==> config.mk <==
export PLATFORM = asap7
export DESIGN_NAME = timer_compare_irq
export DESIGN_NICKNAME = d
export VERILOG_FILES = /design/src/rtl/timer_pkg.sv /design/src/rtl/timer_cmp_reg.sv /design/src/rtl/timer_compare_irq.sv
export SDC_FILE = /design/constraint.sdc
export NUM_CORES = 1
export LEC_CHECK = 0
export ABC_AREA = 1
export BUFFER_PORTS_ARGS = -buffer_cell BUFx2_ASAP7_75t_R
export CAP_MARGIN = 20
export CORE_AREA = 1.2 1.2 13.7 13.9
export CORNER = TC
export DETAILED_ROUTE_END_ITERATION = 7
export DIE_AREA = 0 0 14.9 15.1
export PLACE_DENSITY = 0.81
export SETUP_SLACK_MARGIN = 2.0
export SYNTH_ARGS = -nofsm -noshare
export SYNTH_HDL_FRONTEND = slang
export SYNTH_SLANG_ARGS = --single-unit
==> constraint.sdc <==
# times in ps, capacitances in fF
create_clock -name sys_clk -period 230 [get_ports sys_clk]
set_input_delay 11.5 -clock sys_clk [delete_from_list [all_inputs] [get_ports sys_clk]]
set_output_delay 11.5 -clock sys_clk [all_outputs]
set_load 0.5 [all_outputs]
==> src/rtl/timer_pkg.sv <==
// Shared timer parameters used by the counter, the register block and the
// compare/interrupt logic.
package timer_pkg;

  localparam int CNT_W  = 64;
  localparam int DATA_W = 32;

  // All-ones keeps a freshly reset compare from matching an early count.
  localparam logic [CNT_W-1:0] CMP_RST_VAL = {CNT_W{1'b1}};

endpackage

==> src/rtl/timer_cmp_reg.sv <==
// Compare register: low-half staging register plus an atomic 64-bit commit
// that fires when the high half is written.
module timer_cmp_reg
  import timer_pkg::*;
#(
  parameter int               CNT_W   = timer_pkg::CNT_W,
  parameter int               DATA_W  = timer_pkg::DATA_W,
  parameter logic [CNT_W-1:0] CMP_RST = timer_pkg::CMP_RST_VAL
) (
  input  logic              sys_clk,
  input  logic              sys_rst_n,
  input  logic [DATA_W-1:0] wdata,
  input  logic              cmp_wr_lo,
  input  logic              cmp_wr_hi,
  output logic [CNT_W-1:0]  cmp_val
);

  logic [DATA_W-1:0] r_lo_stage;
  logic [CNT_W-1:0]  r_cmp_val;

  // A simultaneous low/high write commits the previous staged half, since the
  // non-blocking read of r_lo_stage sees its pre-edge value.
  always_ff @(posedge sys_clk) begin
    if (!sys_rst_n) begin
      r_lo_stage <= '0;
      r_cmp_val  <= CMP_RST;
    end else begin
      if (cmp_wr_lo) r_lo_stage <= wdata;
      if (cmp_wr_hi) r_cmp_val  <= {wdata, r_lo_stage};
    end
  end

  assign cmp_val = r_cmp_val;

endmodule

==> src/rtl/timer_compare_irq.sv <==
// Timer compare interrupt: detects the first cycle the live count equals the
// committed compare value and latches a sticky, enable-gated interrupt.
module timer_compare_irq
  import timer_pkg::*;
#(
  parameter int               CNT_W   = timer_pkg::CNT_W,
  parameter int               DATA_W  = timer_pkg::DATA_W,
  parameter logic [CNT_W-1:0] CMP_RST = timer_pkg::CMP_RST_VAL
) (
  input  logic              sys_clk,
  input  logic              sys_rst_n,
  input  logic [CNT_W-1:0]  count,
  input  logic [DATA_W-1:0] wdata,
  input  logic              cmp_wr_lo,
  input  logic              cmp_wr_hi,
  input  logic              int_en_wr,
  input  logic              int_st_clr,
  output logic [CNT_W-1:0]  cmp_val,
  output logic              int_en,
  output logic              int_st,
  output logic              tim_int
);

  logic w_match_raw;
  logic w_set;
  logic r_match_q;
  logic r_int_en;
  logic r_int_st;

  timer_cmp_reg #(
    .CNT_W   (CNT_W),
    .DATA_W  (DATA_W),
    .CMP_RST (CMP_RST)
  ) u_cmp_reg (
    .sys_clk   (sys_clk),
    .sys_rst_n (sys_rst_n),
    .wdata     (wdata),
    .cmp_wr_lo (cmp_wr_lo),
    .cmp_wr_hi (cmp_wr_hi),
    .cmp_val   (cmp_val)
  );

  assign w_match_raw = (count == cmp_val);
  assign w_set       = w_match_raw & ~r_match_q;

  // Only the rising edge of a match sets status, so a halted count or a clear
  // during a held match cannot re-trigger it; a set beats a same-cycle clear.
  always_ff @(posedge sys_clk) begin
    if (!sys_rst_n) begin
      r_match_q <= 1'b0;
      r_int_st  <= 1'b0;
      r_int_en  <= 1'b0;
    end else begin
      r_match_q <= w_match_raw;
      if (w_set)           r_int_st <= 1'b1;
      else if (int_st_clr) r_int_st <= 1'b0;
      if (int_en_wr)       r_int_en <= wdata[0];
    end
  end

  assign int_en  = r_int_en;
  assign int_st  = r_int_st;
  assign tim_int = r_int_st & r_int_en;

endmodule

======== Yosys cells after proc, flatten, opt, wreduce, memory -nomap -nowiden ========
Index checks and enable logic that the tools add are counted.
storage, ports and cells
  logic and storage cells ................. 12
  output and inout bits ................... 67
  bits in registers ....................... 99
  bits of input ports ..................... 102
operators by class
  eq/ne operators ......................... 1
  reduce and logical (&&, ||, !) cells .... 1
  multiplexer cells ....................... 2
  bitwise operators ....................... 3
operators with widths
  cell               number
  $eq 64x64->1       1
  $and 1x1->1        2
  $mux 1             2
  $reduce_bool 2->1  1
  $not 1->1          1

======== Longest topological paths before layout ========
Gate-level depths: netlist of the first run.
  word-level depth ........................ 3
  mapped depth ............................ 8

======== Cells and area by module ========
A second synthesis of the first run with hierarchy kept.
unflattened totals
  cell total of the unflattened synthesis .. 797
  area, all modules ....................... 104.116 µm²
modules (own cells, without submodules)
  module             sequential area each (µm²)  cells each  area an instance (µm²)  times used
  timer_cmp_reg      27.994                      513         73.760                  1
  timer_compare_irq  0.875                       284         30.356                  1

======== Worst setup path before layout of the first run ========
Ideal clock, no wire load.
  path type ............................... reg2reg
  start ................................... register u_cmp_reg.r_cmp_val[7], in the netlist u_cmp_reg.cmp_val[7]
  end ..................................... register r_int_st, in the netlist int_st
  required time ........................... 209.4 ps
  path buffers ............................ 0
  arrival time ............................ 181.0 ps
  setup slack ............................. 28.4 ps
  stages on the path, launching flop included .. 9
  clock period less this slack ............ 201.6 ps
  setup time .............................. 20.6 ps
  path through ............................ DFFHQNx1 XNOR2x2 NOR2x1 NAND2x1 NOR2x1 NAND2x1 NOR2x1 NAND3x1 OAI21x1
between the ends
  longest elaborated chain between the ends .. 3
  elaborated cells on any way between the ends .. 4
  classes of those cells .................. eq/ne (1); mux (1); bitwise (1); reduce/logical (1)
RTL lines
  item                                                line                     source
  start, declared                                     timer_cmp_reg.sv:19      logic [CNT_W-1:0] r_cmp_val;
  start signal, assigned                              timer_cmp_reg.sv:29      if (cmp_wr_hi) r_cmp_val <= {wdata, r_lo_stage};
  $eq 64x64->1 (*)                                    timer_compare_irq.sv:43  assign w_match_raw = (count == cmp_val);
  $and 1x1->1 (*)                                     timer_compare_irq.sv:44  assign w_set = w_match_raw & ~r_match_q;
  $mux 1 / $reduce_bool 2->1 (equally long branches)  -
  end signal, assigned                                timer_compare_irq.sv:51  r_int_st <= 1'b0;
  end signal, assigned                                timer_compare_irq.sv:55  if (w_set) r_int_st <= 1'b1;
  end signal, assigned                                timer_compare_irq.sv:56  else if (int_st_clr) r_int_st <= 1'b0;
  end, declared                                       timer_compare_irq.sv:28  logic r_int_st;
Every way passes the cells marked *; elsewhere a longest branch is shown, timed or not.
A chain may end at the register's enable or synchronous reset.

======== Worst setup path after layout of the first run ========
  start ................................... register u_cmp_reg.r_cmp_val[1], in the netlist u_cmp_reg.cmp_val[1]
  end ..................................... register r_int_st, in the netlist int_st
Same word-level chain as after synthesis.

==> Flow_metrics.wiki, run 1 <==
{| class="wikitable"
! Metric !! Value
|-
| Status || finished, final reports clean
|-
| Total via count in the routed design || between 6000 and 7000
|-
| Clk buf depth || 2
|-
| Global-route usage over all layers || 0.120
|-
| Number of different library cells in the post-synthesis netlist || 26
|-
| Worst path arrival time || 282 ps
|-
| Summed negative setup slack over all endpoints || 0 ps
|-
| Most common cell after layout, fill and taps aside || BUFx2_ASAP7_75t_R
|-
| Max cap viols || 0
|-
| Clock sink count || 99
|-
| Crit share post-route || 0.951
|-
| #FFs+latches synth || about 100
|-
| CP Capture Type || flip-flop
|-
| Post-layout net count || 1034
|-
| Tightest slew margin relative to the limit || 0.690
|-
| Flop pwr share || 0.461
|-
| Worst setup margin || roughly 11 ps
|-
| Synthesized instance count || around 660
|-
| Wire length per cell || 2.20 um
|-
| Startpoint Class || flip-flop
|-
| Final min period || approximately 220 ps
|-
| Number of warnings printed during yosys synthesis || 1
|-
| Total wirelength of the detailed-routed design || 2.27 mm
|-
| Stage delay of the slowest cell on the critical path || 73 ps
|-
| Maximum clock rate || 4.57 GHz
|-
| Synthesized cell area || around 82 sq um
|-
| Worst path slowest cell || DFFHQNx1_ASAP7_75t_R
|-
| Net load switching power || 0.000384 W
|-
| ANT nets after route || 0
|-
| DR vias/cell || 6.77
|-
| TritonCTS clock tree || built
|-
| Number of placement rows || 46
|-
| Die X-Extent || 14.9 um
|-
| Mean Syn Cell Area || 0.124 sq um
|-
| Root Buffer Master || BUFx4_ASAP7_75t_R
|-
| Proportion of total power due to net switching || 0.308
|-
| Final GP Congestion || 0.652
|-
| Final cell utilization of the core || 0.684
|-
| Cell-internal power || 0.000861 W
|-
| Layout overhead on the synthesized area || 28.6%
|-
| Total cell area at the placement stage || 96.3 sq um
|-
| Most frequent cells in the layout || 269 x BUFx2_ASAP7_75t_R, 130 x AO21x1_ASAP7_75t_R, 103 x INVx1_ASAP7_75t_R
|-
| Wire length of the first global-routing pass || 3.41 mm
|-
| Clock H-tree levels || 3
|-
| Residual DRC || 0
|-
| Total setup violations reported at the end of the flow || 0
|-
| Required time at the worst-slack endpoint || 293 ps
|-
| Post-Place Setup Slack || 17.3 ps
|-
| Number of buffers added on ports || 168
|-
| Cell type with the highest aggregate area in the netlist || DFFHQNx1_ASAP7_75t_R
|-
| Critical path fanouts, max || 3
|-
| Fraction of post-synthesis cell area in the top cell type by area || 0.352
|-
| Total half-perimeter wirelength after legalization and detailed placement || 1.75 mm
|-
| Reported leakage power || ~84 nW
|-
| Final Max Tran Viols || 0
|-
| Drt first pass iters || 4
|-
| Largest cells by area after synthesis || DFFHQNx1_ASAP7_75t_R 35%, AO21x1_ASAP7_75t_R 14%, XNOR2x1_ASAP7_75t_R 10%, OA21x2_ASAP7_75t_R 8.1%, NOR2x1_ASAP7_75t_R 6.4%
|-
| Worst supply voltage drop on vdd || 3.79 mV
|-
| PD cells || 11800 mW/mm^2
|-
| Fraction of layout instances using a drive strength above 1 || 0.442
|-
| Clock-pin slew of the registers on the worst-case setup and hold paths || ~31 ps
|-
| Effective utilization at floorplan || 0.532
|-
| Global route total overflow || 0
|-
| Unrepaired setup endpoints after global routing || no
|-
| Ports || 169
|-
| Number of global-route vias before repair || 6652
|-
| Worst setup path category || flip-flop to flip-flop
|-
| Core region area || approximately 150 sq um
|-
| Violation count after the first detailed-routing iteration || ~130
|-
| Clock power frac || 0.240
|-
| Number of antenna diodes || 0
|-
| Setup Skew || 4.50 ps
|-
| Slew of the pin with the lowest slew margin || 99.1 ps
|-
| Die height || 15.1 um
|-
| DIE AREA || 225 sq um
|-
| Number of hold violations in the final report || 0
|-
| Fraction of power consumed by combinational cells || 0.299
|-
| Layout Cell Area excl Fill || 105 sq um
|-
| Type of the most critical hold path || input pin to flip-flop
|-
| Total Power Consumption || between 0.001 and 0.0015 W
|-
| Number of nets produced by synthesis || between 700 and 800
|-
| Largest net degree at the start of global routing || 34
|-
| Portion of the post-synthesis area used by sequential elements || 0.352
|-
| Critical path, cell by cell || XNOR2x1, NOR2x1, NAND2x1, NOR2x1, NAND2x1, NOR2x1, NAND3x1, OAI21x1
|-
| Num CTS Buffers || 9
|-
| Most frequent CP cell || NOR2x1_ASAP7_75t_R
|-
| Clock network latency to the later pin of the worst-skew pair || 68 ps
|}
==> power groups by stage <==
| stage | Clock [W] | Combinational, W | Sequential [W] |
|---|---|---|---|
| finish | 0.000299 | 0.000372 | 0.000574 |
| global route | 0.000314 | 0.000387 | 0.000576 |
| CTS | 0.000298 | 0.000368 | 0.000574 |
| detailed placement | 0 | 0.000337 | 0.000594 |
| global placement | 0 | 0.000334 | 0.000593 |
| floorplan | 0 | 0.000231 | 0.000592 |
==> state kept, by name, indices dropped and copies added, names as in the netlist <==
signal                count
u_cmp_reg.cmp_val        64
int_st                    1
int_en                    1
u_cmp_reg.r_lo_stage     32
r_match_q                 1
==> metrics by stage <==
| step | hold slack (ps) | std cells |
|---|---|---|
| 2_1_floorplan | 22.2 | 664 |
| 3_3_place_gp | 39.9 | 912 |
| 3_5_place_dp | 39.8 | 912 |
| 4_1_cts | 0.251 | 1025 |
| 5_1_grt | 0.899 | 1029 |
| 6_report | 5.08 | 1029 |
==> synthesized netlist by cell type <==
cell type	number
NOR3x1_ASAP7_75t_R	4
AOI21x1_ASAP7_75t_R	1
DFFHQNx1_ASAP7_75t_R	99
OA211x2_ASAP7_75t_R	1
XNOR2x2_ASAP7_75t_R	17
XNOR2x1_ASAP7_75t_R	47
OAI21x1_ASAP7_75t_R	1
OAI22x1_ASAP7_75t_R	8
AND2x2_ASAP7_75t_R	2
INVx2_ASAP7_75t_R	21
NAND2x1_ASAP7_75t_R	32
AO22x1_ASAP7_75t_R	9
NAND3x1_ASAP7_75t_R	3
BUFx3_ASAP7_75t_R	6
OR3x1_ASAP7_75t_R	3
OA21x2_ASAP7_75t_R	65
OR4x1_ASAP7_75t_R	2
NOR2x1_ASAP7_75t_R	60
AOI22x1_ASAP7_75t_R	16
BUFx2_ASAP7_75t_R	22
AND4x1_ASAP7_75t_R	3
OA22x2_ASAP7_75t_R	5
AND3x1_ASAP7_75t_R	2
AO21x1_ASAP7_75t_R	130
INVx1_ASAP7_75t_R	103
BUFx6f_ASAP7_75t_R	2
==> metal layers <==
| metal | up-vias | wire length (um) | GRT usage |
|---|---|---|---|
| M1 | 2605 | - | - |
| M3 | 600 | 1060 | 0.239 |
| M5 | 0 | 167 | 0.0573 |
| M2 | 3630 | 749 | 0.253 |
| M4 | 136 | 287 | 0.0376 |
| M7 | - | 0 | 0 |
| M6 | 0 | 0 | 0 |
==> area by class of cell <==
cell class	instances	area, sq um
clock buffers	13	1.52
inverters	124	5.73
flip-flops and latches	99	28.9
clock inverters	3	0.219
well taps	92	2.68
multi-input cells	411	45.0
fillers	812	48.8
repair buffers	287	21.4
==> cell families after synthesis <==
kind of cell,after synthesis,share of synthesized area
buf+inv,154,0.0994
simple gates,111,0.125
flops,99,0.352
compound gates,236,0.290
xor+xnor,64,0.133
==> worst max-delay path: cells and delay by family (launching register included) <==
family          cells  cell delay, ps
compound gates      1              13
simple gates        6              94
flops               1              73
xor+xnor            1              33
==> what timing repair did <==
item | CTS | global route
hold buffers | 97 | 3
gates resized for setup | 0 | 0
setup endpoints to repair | 0 | 1
setup buffers | 0 | 1
hold endpoints to repair | 66 | 3
==> worst paths after layout <==
check,from,to,slack (ps),cells past startpoint
min,int_st_clr,int_st,5,5
min reg2reg,r_match_q,int_st,52,2
max reg2reg,u_cmp_reg.cmp_val[1],int_st,11,8
max,u_cmp_reg.cmp_val[1],int_st,11,8
Power figures use the tool's default switching activity.
==> run 2: changes to the inputs <==
--- a/config.mk
+++ b/config.mk
@@ -8,11 +8,11 @@
 export ABC_AREA = 1
 export BUFFER_PORTS_ARGS = -buffer_cell BUFx2_ASAP7_75t_R
 export CAP_MARGIN = 20
-export CORE_AREA = 1.2 1.2 13.7 13.9
+export CORE_AREA = 1.2 1.2 14.3 14.5
 export CORNER = TC
 export DETAILED_ROUTE_END_ITERATION = 7
-export DIE_AREA = 0 0 14.9 15.1
-export PLACE_DENSITY = 0.81
+export DIE_AREA = 0 0 15.5 15.7
+export PLACE_DENSITY = 0.77
 export SETUP_SLACK_MARGIN = 2.0
 export SYNTH_ARGS = -nofsm -noshare
 export SYNTH_HDL_FRONTEND = slang
==> constraint.sdc (replaced) <==
# times in ps, capacitances in fF
create_clock -name sys_clk -period 180 [get_ports sys_clk]
set_input_delay 9 -clock sys_clk [delete_from_list [all_inputs] [get_ports sys_clk]]
set_output_delay 9 -clock sys_clk [all_outputs]
set_load 0.5 [all_outputs]
==> Flow_metrics.wiki, run 2 (same netlist as run 1, synthesis figures left out) <==
{| class="wikitable"
! Metric !! Value
|-
| Wire length per cell || 2.08 um (was 2.20 um)
|-
| Die X-Extent || 15.5 um (was 14.9 um)
|-
| Slew of the pin with the lowest slew margin || 69.7 ps (was 99.1 ps)
|-
| Critical path fanouts, max || 2 (was 3)
|-
| Root Buffer Master || BUFx4_ASAP7_75t_R (unchanged)
|-
| Violated checks || negative setup slack
|-
| ANT nets after route || 0 (unchanged)
|-
| Worst reg2reg path startpoint || u_cmp_reg.cmp_val[24] (was u_cmp_reg.cmp_val[1])
|-
| Most frequent CP cell || NOR2x1_ASAP7_75t_R (unchanged)
|-
| Global-route usage over all layers || 0.113 (was 0.120)
|-
| Clk buf depth || 2 (unchanged)
|-
| Worst setup path category || flip-flop to flip-flop (unchanged)
|-
| Worst path slowest cell || DFFHQNx1_ASAP7_75t_R (unchanged)
|-
| PD cells || 14600 mW/mm^2 (was 11800 mW/mm^2)
|-
| Total wirelength of the detailed-routed design || 2.33 mm (was 2.27 mm)
|-
| Worst setup margin || -32.5 ps (was 11.4 ps)
|-
| Core region area || 169 sq um (was 154 sq um)
|-
| Worst supply voltage drop on vdd || 5.76 mV (was 3.79 mV)
|-
| Number of stages on the worst setup path || 9 (was 8)
|-
| Summed negative setup slack over all endpoints || -685 ps (was 0 ps)
|-
| Status || finished with violations (was finished, final reports clean)
|-
| Hold Path Stages || 5 (unchanged)
|-
| Number of global-route vias before repair || 6906 (was 6652)
|-
| Required time at the worst-slack endpoint || 244 ps (was 293 ps)
|-
| Critical path's top delay family || simple AND/OR/NAND/NOR gates (unchanged)
|-
| Wire length on M2 || 777 um (was 749 um)
|-
| Type of the most critical hold path || input pin to flip-flop (unchanged)
|-
| Final Max Tran Viols || 0 (unchanged)
|-
| Fraction of layout instances using a drive strength above 1 || 0.507 (was 0.442)
|-
| Post-layout net count || 1124 (was 1034)
|-
| Proportion of total power due to net switching || 0.294 (was 0.308)
|-
| Max FFs per register || 64 (unchanged)
|-
| Effective utilization at floorplan || 0.486 (was 0.532)
|-
| CP Capture Type || flip-flop (unchanged)
|-
| TritonCTS clock tree || built (unchanged)
|-
| DIE AREA || 243 sq um (was 225 sq um)
|-
| Critical path, cell by cell || BUFx3, XNOR2x1, NOR2x1, NAND2x1, NOR2x1, NAND2x1, NOR2x1, NAND3x1, OAI21x1 (was XNOR2x1, NOR2x1, NAND2x1, NOR2x1, NAND2x1, NOR2x1, NAND3x1, OAI21x1)
|-
| Clock sink count || 99 (unchanged)
|-
| DR vias/cell || 6.37 (was 6.77)
|-
| Most common cell after layout, fill and taps aside || BUFx2_ASAP7_75t_R (unchanged)
|-
| Total half-perimeter wirelength after legalization and detailed placement || 1.77 mm (was 1.75 mm)
|-
| Clock network latency to the later pin of the worst-skew pair || 67 ps (was 68 ps)
|-
| Setup Skew || 5.05 ps (was 4.50 ps)
|-
| Stage delay of the slowest cell on the critical path || 61 ps (was 73 ps)
|-
| Drt first pass iters || 4 (unchanged)
|-
| Most frequent cells in the layout || 209 x BUFx2_ASAP7_75t_R, 149 x BUFx3_ASAP7_75t_R, 130 x AO21x1_ASAP7_75t_R (was 269 x BUFx2_ASAP7_75t_R, 130 x AO21x1_ASAP7_75t_R, 103 x INVx1_ASAP7_75t_R)
|-
| Fraction of power consumed by combinational cells || 0.336 (was 0.299)
|-
| Global route total overflow || 0 (unchanged)
|-
| Residual DRC || 0 (unchanged)
|-
| Maximum clock rate || 4.71 GHz (was 4.57 GHz)
|-
| M4 wire length || 303 um (was 287 um)
|-
| Startpoint Class || flip-flop (unchanged)
|-
| Flop pwr share || 0.431 (was 0.461)
|-
| Wire length of the first global-routing pass || 3.47 mm (was 3.41 mm)
|-
| Ports || 169 (unchanged)
|-
| Layout overhead on the synthesized area || 41.3% (was 28.6%)
|-
| Clock-pin slew of the registers on the worst-case setup and hold paths || 29 ps (was 31 ps)
|-
| Clock power frac || 0.233 (was 0.240)
|-
| Cell-internal power || 0.00120 W (was 0.000861 W)
|-
| Largest net degree at the start of global routing || 37 (was 34)
|-
| Total via count in the routed design || 7149 (was 6971)
|-
| Critical Path Source || u_cmp_reg.cmp_val[24] (was u_cmp_reg.cmp_val[1])
|-
| Number of buffers added on ports || 168 (unchanged)
|-
| Number of placement rows || 48 (was 46)
|-
| Number of antenna diodes || 0 (unchanged)
|-
| Number of hold violations in the final report || 0 (unchanged)
|-
| Die height || 15.7 um (was 15.1 um)
|-
| Violation count after the first detailed-routing iteration || 79 (was 133)
|-
| Count of buffer and inverter cells on the critical path || 1 (was 0)
|-
| M3 WL post-DR || 1.11 mm (was 1.06 mm)
|-
| Unrepaired setup endpoints after global routing || yes (was no)
|-
| Net load switching power || 0.000498 W (was 0.000384 W)
|-
| Clock H-tree levels || 3 (unchanged)
|-
| Num CTS Buffers || 9 (unchanged)
|-
| Worst path arrival time || 277 ps (was 282 ps)
|-
| Final GP Congestion || 0.586 (was 0.652)
|-
| Max cap viols || 0 (unchanged)
|-
| Total Power Consumption || 0.00169 W (was 0.00124 W)
|-
| Total setup violations reported at the end of the flow || 47 (was 0)
|-
| Reported leakage power || 101 nW (was 84.0 nW)
|-
| Tightest slew margin relative to the limit || 0.782 (was 0.690)
|-
| Source of the worst hold timing path || count[33] (was int_st_clr)
|-
| Final min period || 212 ps (was 219 ps)
|-
| Post-Place Setup Slack || -31.2 ps (was 17.3 ps)
|-
| Worst reg-to-reg path cell count || 9 (was 8)
|-
| Crit share post-route || 1.18 (was 0.951)
|}
==> run 2: layer usage <==
metal	up-vias	share of wire	track usage
M7	-	0	0
M3	548	0.48	0.228
M5	0	0.061	0.0465
M2	3706	0.33	0.237
M1	2778	-	-
M6	0	0	0
M4	117	0.13	0.0403
==> run 2: worst register-to-register path: cells and delay by family (launching register included) <==
kind,cells,stage delay (ps)
flip-flops,1,61
AO/OA/AOI/OAI,1,12
XOR/XNOR,1,22
AND/OR/NAND/NOR,6,92
buffers and inverters,1,23
==> run 2: power by group through the flow <==
stage	Combinational, W	Sequential, W	Clock, W
2_1_floorplan	0.000295	0.000756	0
3_3_place_gp	0.000472	0.000754	0
3_5_place_dp	0.000472	0.000755	0
4_1_cts	0.000542	0.000730	0.000392
5_1_grt	0.000592	0.000733	0.000411
6_report	0.000569	0.000730	0.000395
==> run 2: metrics by stage <==
stage | util | hold WS, ps | area (sq um) | std cells
floorplan | - | 19.7 | 82.0 | 664
global placement | 0.600 | 37.2 | 101 | 968
detailed placement | 0.600 | 37.4 | 101 | 968
CTS | 0.672 | 0.904 | 113 | 1102
global route | 0.687 | 0.987 | 116 | 1123
finish | 0.687 | 2.67 | 116 | 1123
==> run 2: final timing paths <==
kind	end	slack [ps]
worst min-delay path	r_match_q	3
worst min register to register	int_st	49
worst max-delay path	int_st	-32
worst max register to register	int_st	-32
==> run 2: area by class of cell <==
| class | instances | area, sq um |
|---|---|---|
| Clock buffer | 16 | 1.82 |
| Fill cell | 863 | 52.8 |
| Inverter | 124 | 6.08 |
| Multi-Input combinational cell | 411 | 45.0 |
| Sequential cell | 99 | 28.9 |
| Tap cell | 96 | 2.80 |
| Timing Repair Buffer | 377 | 31.3 |
==> run 2: what timing repair did <==
item	4_1_cts	5_1_grt
endpoints found under the hold margin	68	0
setup endpoints to repair	55	69
pin swaps	10	21
gates resized for setup	77	27
cloned	0	0
setup buffers	15	21
hold buffers	103	0
==> run 3: changes to the inputs <==
--- a/config.mk
+++ b/config.mk
@@ -12,7 +12,7 @@
 export CORNER = TC
 export DETAILED_ROUTE_END_ITERATION = 7
 export DIE_AREA = 0 0 15.5 15.7
-export PLACE_DENSITY = 0.77
+export PLACE_DENSITY = 0.8
 export SETUP_SLACK_MARGIN = 2.0
 export SYNTH_ARGS = -nofsm -noshare
 export SYNTH_HDL_FRONTEND = slang
==> Flow_metrics.wiki, run 3 (same netlist as run 1, synthesis figures left out) <==
{| class="wikitable"
! Metric !! Value
|-
| DR vias/cell || 6.53 (was 6.37)
|-
| Die height || 15.7 um (unchanged)
|-
| Total cell area at the placement stage || 101 sq um (about the same)
|-
| Number of inserted filler cells in the final layout || 818 (was 863)
|-
| Hold Path Stages || 5 (unchanged)
|-
| CP Capture Type || flip-flop (unchanged)
|-
| Post-layout net count || 1114 (was 1124)
|-
| Final min period || 210 ps (was 212 ps)
|-
| Number of placement rows || 48 (unchanged)
|-
| Max cap viols || 0 (unchanged)
|-
| Largest net degree at the start of global routing || 65 (was 37)
|-
| PD cells || 14400 mW/mm^2 (was 14600 mW/mm^2)
|-
| Final GP Congestion || 0.584 (was 0.586)
|-
| TritonCTS clock tree || built (unchanged)
|-
| Number of buffers added on ports || 168 (unchanged)
|-
| Total wirelength of the detailed-routed design || 2.31 mm (was 2.33 mm)
|-
| Violated checks || negative setup slack (unchanged)
|-
| Global-route usage over all layers || 0.114 (was 0.113)
|-
| Core region area || 169 sq um (unchanged)
|-
| Wire length of the first global-routing pass || 3.45 mm (was 3.47 mm)
|-
| Total setup violations reported at the end of the flow || 49 (was 47)
|-
| Stage delay of the slowest cell on the critical path || 66 ps (was 61 ps)
|-
| Cell-internal power || 0.00116 W (was 0.00120 W)
|-
| Unrepaired setup endpoints after global routing || yes (unchanged)
|-
| Drt first pass iters || 4 (unchanged)
|-
| Worst path arrival time || 266 ps (was 277 ps)
|-
| Proportion of total power due to net switching || 0.301 (was 0.294)
|-
| ANT nets after route || 0 (unchanged)
|-
| Die X-Extent || 15.5 um (unchanged)
|-
| Worst reg-to-reg path cell count || 7 (was 9)
|-
| Clk buf depth || 2 (unchanged)
|-
| Type of the most critical hold path || input pin to flip-flop (unchanged)
|-
| Clock power frac || 0.218 (was 0.233)
|-
| Layout overhead on the synthesized area || 40.1% (was 41.3%)
|-
| Most frequent cells in the layout || 209 x BUFx2_ASAP7_75t_R, 139 x BUFx3_ASAP7_75t_R, 130 x AO21x1_ASAP7_75t_R (was 209 x BUFx2_ASAP7_75t_R, 149 x BUFx3_ASAP7_75t_R, 130 x AO21x1_ASAP7_75t_R)
|-
| Clock H-tree levels || 3 (unchanged)
|-
| Tightest slew margin relative to the limit || 0.703 (was 0.782)
|-
| DIE AREA || 243 sq um (unchanged)
|-
| Reported leakage power || 99.7 nW (was 101 nW)
|-
| Number of global-route vias before repair || 6800 (was 6906)
|-
| Violation count after the first detailed-routing iteration || 68 (was 79)
|-
| Clock sink count || 99 (unchanged)
|-
| Most frequent CP cell || NOR2x1_ASAP7_75t_R (unchanged)
|-
| Ports || 169 (unchanged)
|-
| Maximum clock rate || 4.76 GHz (was 4.71 GHz)
|-
| Critical path fanouts, max || 3 (was 2)
|-
| Residual DRC || 0 (unchanged)
|-
| Root Buffer Master || BUFx4_ASAP7_75t_R (unchanged)
|-
| Final Max Tran Viols || 0 (unchanged)
|-
| Status || finished with violations (unchanged)
|-
| Num CTS Buffers || 9 (unchanged)
|-
| Total via count in the routed design || 7264 (was 7149)
|-
| Most common cell after layout, fill and taps aside || BUFx2_ASAP7_75t_R (unchanged)
|-
| Startpoint Class || flip-flop (unchanged)
|-
| Global route total overflow || 0 (unchanged)
|-
| Required time at the worst-slack endpoint || 236 ps (was 244 ps)
|-
| Clock network latency to the later pin of the worst-skew pair || 68 ps (was 67 ps)
|-
| Setup Skew || 3.88 ps (was 5.05 ps)
|-
| Number of hold violations in the final report || 0 (unchanged)
|-
| Wire length per cell || 2.07 um (was 2.08 um)
|-
| Summed negative setup slack over all endpoints || -707 ps (was -685 ps)
|-
| Worst path slowest cell || DFFHQNx1_ASAP7_75t_R (unchanged)
|-
| Number of antenna diodes || 0 (unchanged)
|-
| Fraction of power consumed by combinational cells || 0.342 (was 0.336)
|-
| Clock-pin slew of the registers on the worst-case setup and hold paths || 29 ps (about the same)
|-
| Net load switching power || 0.000498 W (about the same)
|-
| Slew of the pin with the lowest slew margin || 95.1 ps (was 69.7 ps)
|-
| Effective utilization at floorplan || 0.486 (unchanged)
|-
| Worst setup path category || flip-flop to flip-flop (unchanged)
|-
| Crit share post-route || 1.17 (was 1.18)
|-
| Sequential Area || 28.9 sq um (unchanged)
|-
| Critical path, cell by cell || BUFx3, NOR2x1, AO21x1, NOR2x1, AND3x1, NAND3x1, NOR3x1 (was BUFx3, XNOR2x1, NOR2x1, NAND2x1, NOR2x1, NAND2x1, NOR2x1, NAND3x1, OAI21x1)
|-
| Max FFs per register || 64 (unchanged)
|-
| Total half-perimeter wirelength after legalization and detailed placement || 1.76 mm (was 1.77 mm)
|-
| Multi-input gate area || 45.0 sq um (unchanged)
|-
| Worst supply voltage drop on vdd || 4.76 mV (was 5.76 mV)
|-
| Layout Cell Area excl Fill || 115 sq um (was 116 sq um)
|-
| Worst setup margin || -30.3 ps (was -32.5 ps)
|-
| Fraction of layout instances using a drive strength above 1 || 0.505 (was 0.507)
|-
| Flop pwr share || 0.440 (was 0.431)
|}
-- run 3: critical path: cells and delay by family, from the launching register on --
family | cells | cell delay (ps)
AO/OA/AOI/OAI | 1 | 25
buffers and inverters | 1 | 28
flip-flops | 1 | 66
AND/OR/NAND/NOR | 5 | 77
-- run 3: worst paths after layout --
path / startpoint / slack [ps] / to
setup / recovery: u_cmp_reg.cmp_val[16] / -30 / r_match_q
hold / removal: count[33] / 3 / r_match_q
setup reg to reg: u_cmp_reg.cmp_val[16] / -30 / r_match_q
hold reg to reg: r_match_q / 53 / int_st
-- run 3: power groups by stage --
| stage | sequential, W | clock [W] | combinational [W] |
|---|---|---|---|
| finish | 0.000728 | 0.000362 | 0.000566 |
| global route | 0.000731 | 0.000377 | 0.000588 |
| CTS | 0.000729 | 0.000361 | 0.000550 |
| detailed placement | 0.000754 | 0 | 0.000475 |
| global placement | 0.000753 | 0 | 0.000473 |
| floorplan | 0.000756 | 0 | 0.000295 |
-- run 3: per-stage QoR --
step	util	setup slack (ps)	cells	hold WS (ps)	power, W
after floorplan	-	-20.0	664	19.7	0.00105
after global placement	0.599	-29.5	966	37.2	0.00123
after detailed placement	0.599	-28.8	966	37.3	0.00123
after CTS	0.673	-27.6	1104	0.398	0.00164
after global routing	0.681	-35.2	1113	0.984	0.00170
final	0.681	-30.3	1113	3.42	0.00166
-- run 3: final cells by class --
type,count,area share
repair buffers,367,0.266
flip-flops and latches,99,0.251
clock inverters,1,0.000635
well taps,96,0.0244
inverters,124,0.0530
clock buffers,15,0.0133
multi-input cells,411,0.392
-- run 3: metal layers --
layer / wire [um] / GRT usage / vias up
M7: 0 / 0 / -
M1: - / - / 2760
M3: 1080 / 0.228 / 568
M5: 145 / 0.0505 / 0
M6: 0 / 0 / 0
M2: 772 / 0.238 / 3817
M4: 305 / 0.0387 / 119
-- run 3: what timing repair did --
action / in CTS / in global routing
endpoints found under the hold margin: 66 / 1
gates resized for setup: 90 / 17
pin swaps: 24 / 4
hold buffers: 102 / 1
setup endpoints to repair: 65 / 69
setup buffers: 20 / 8
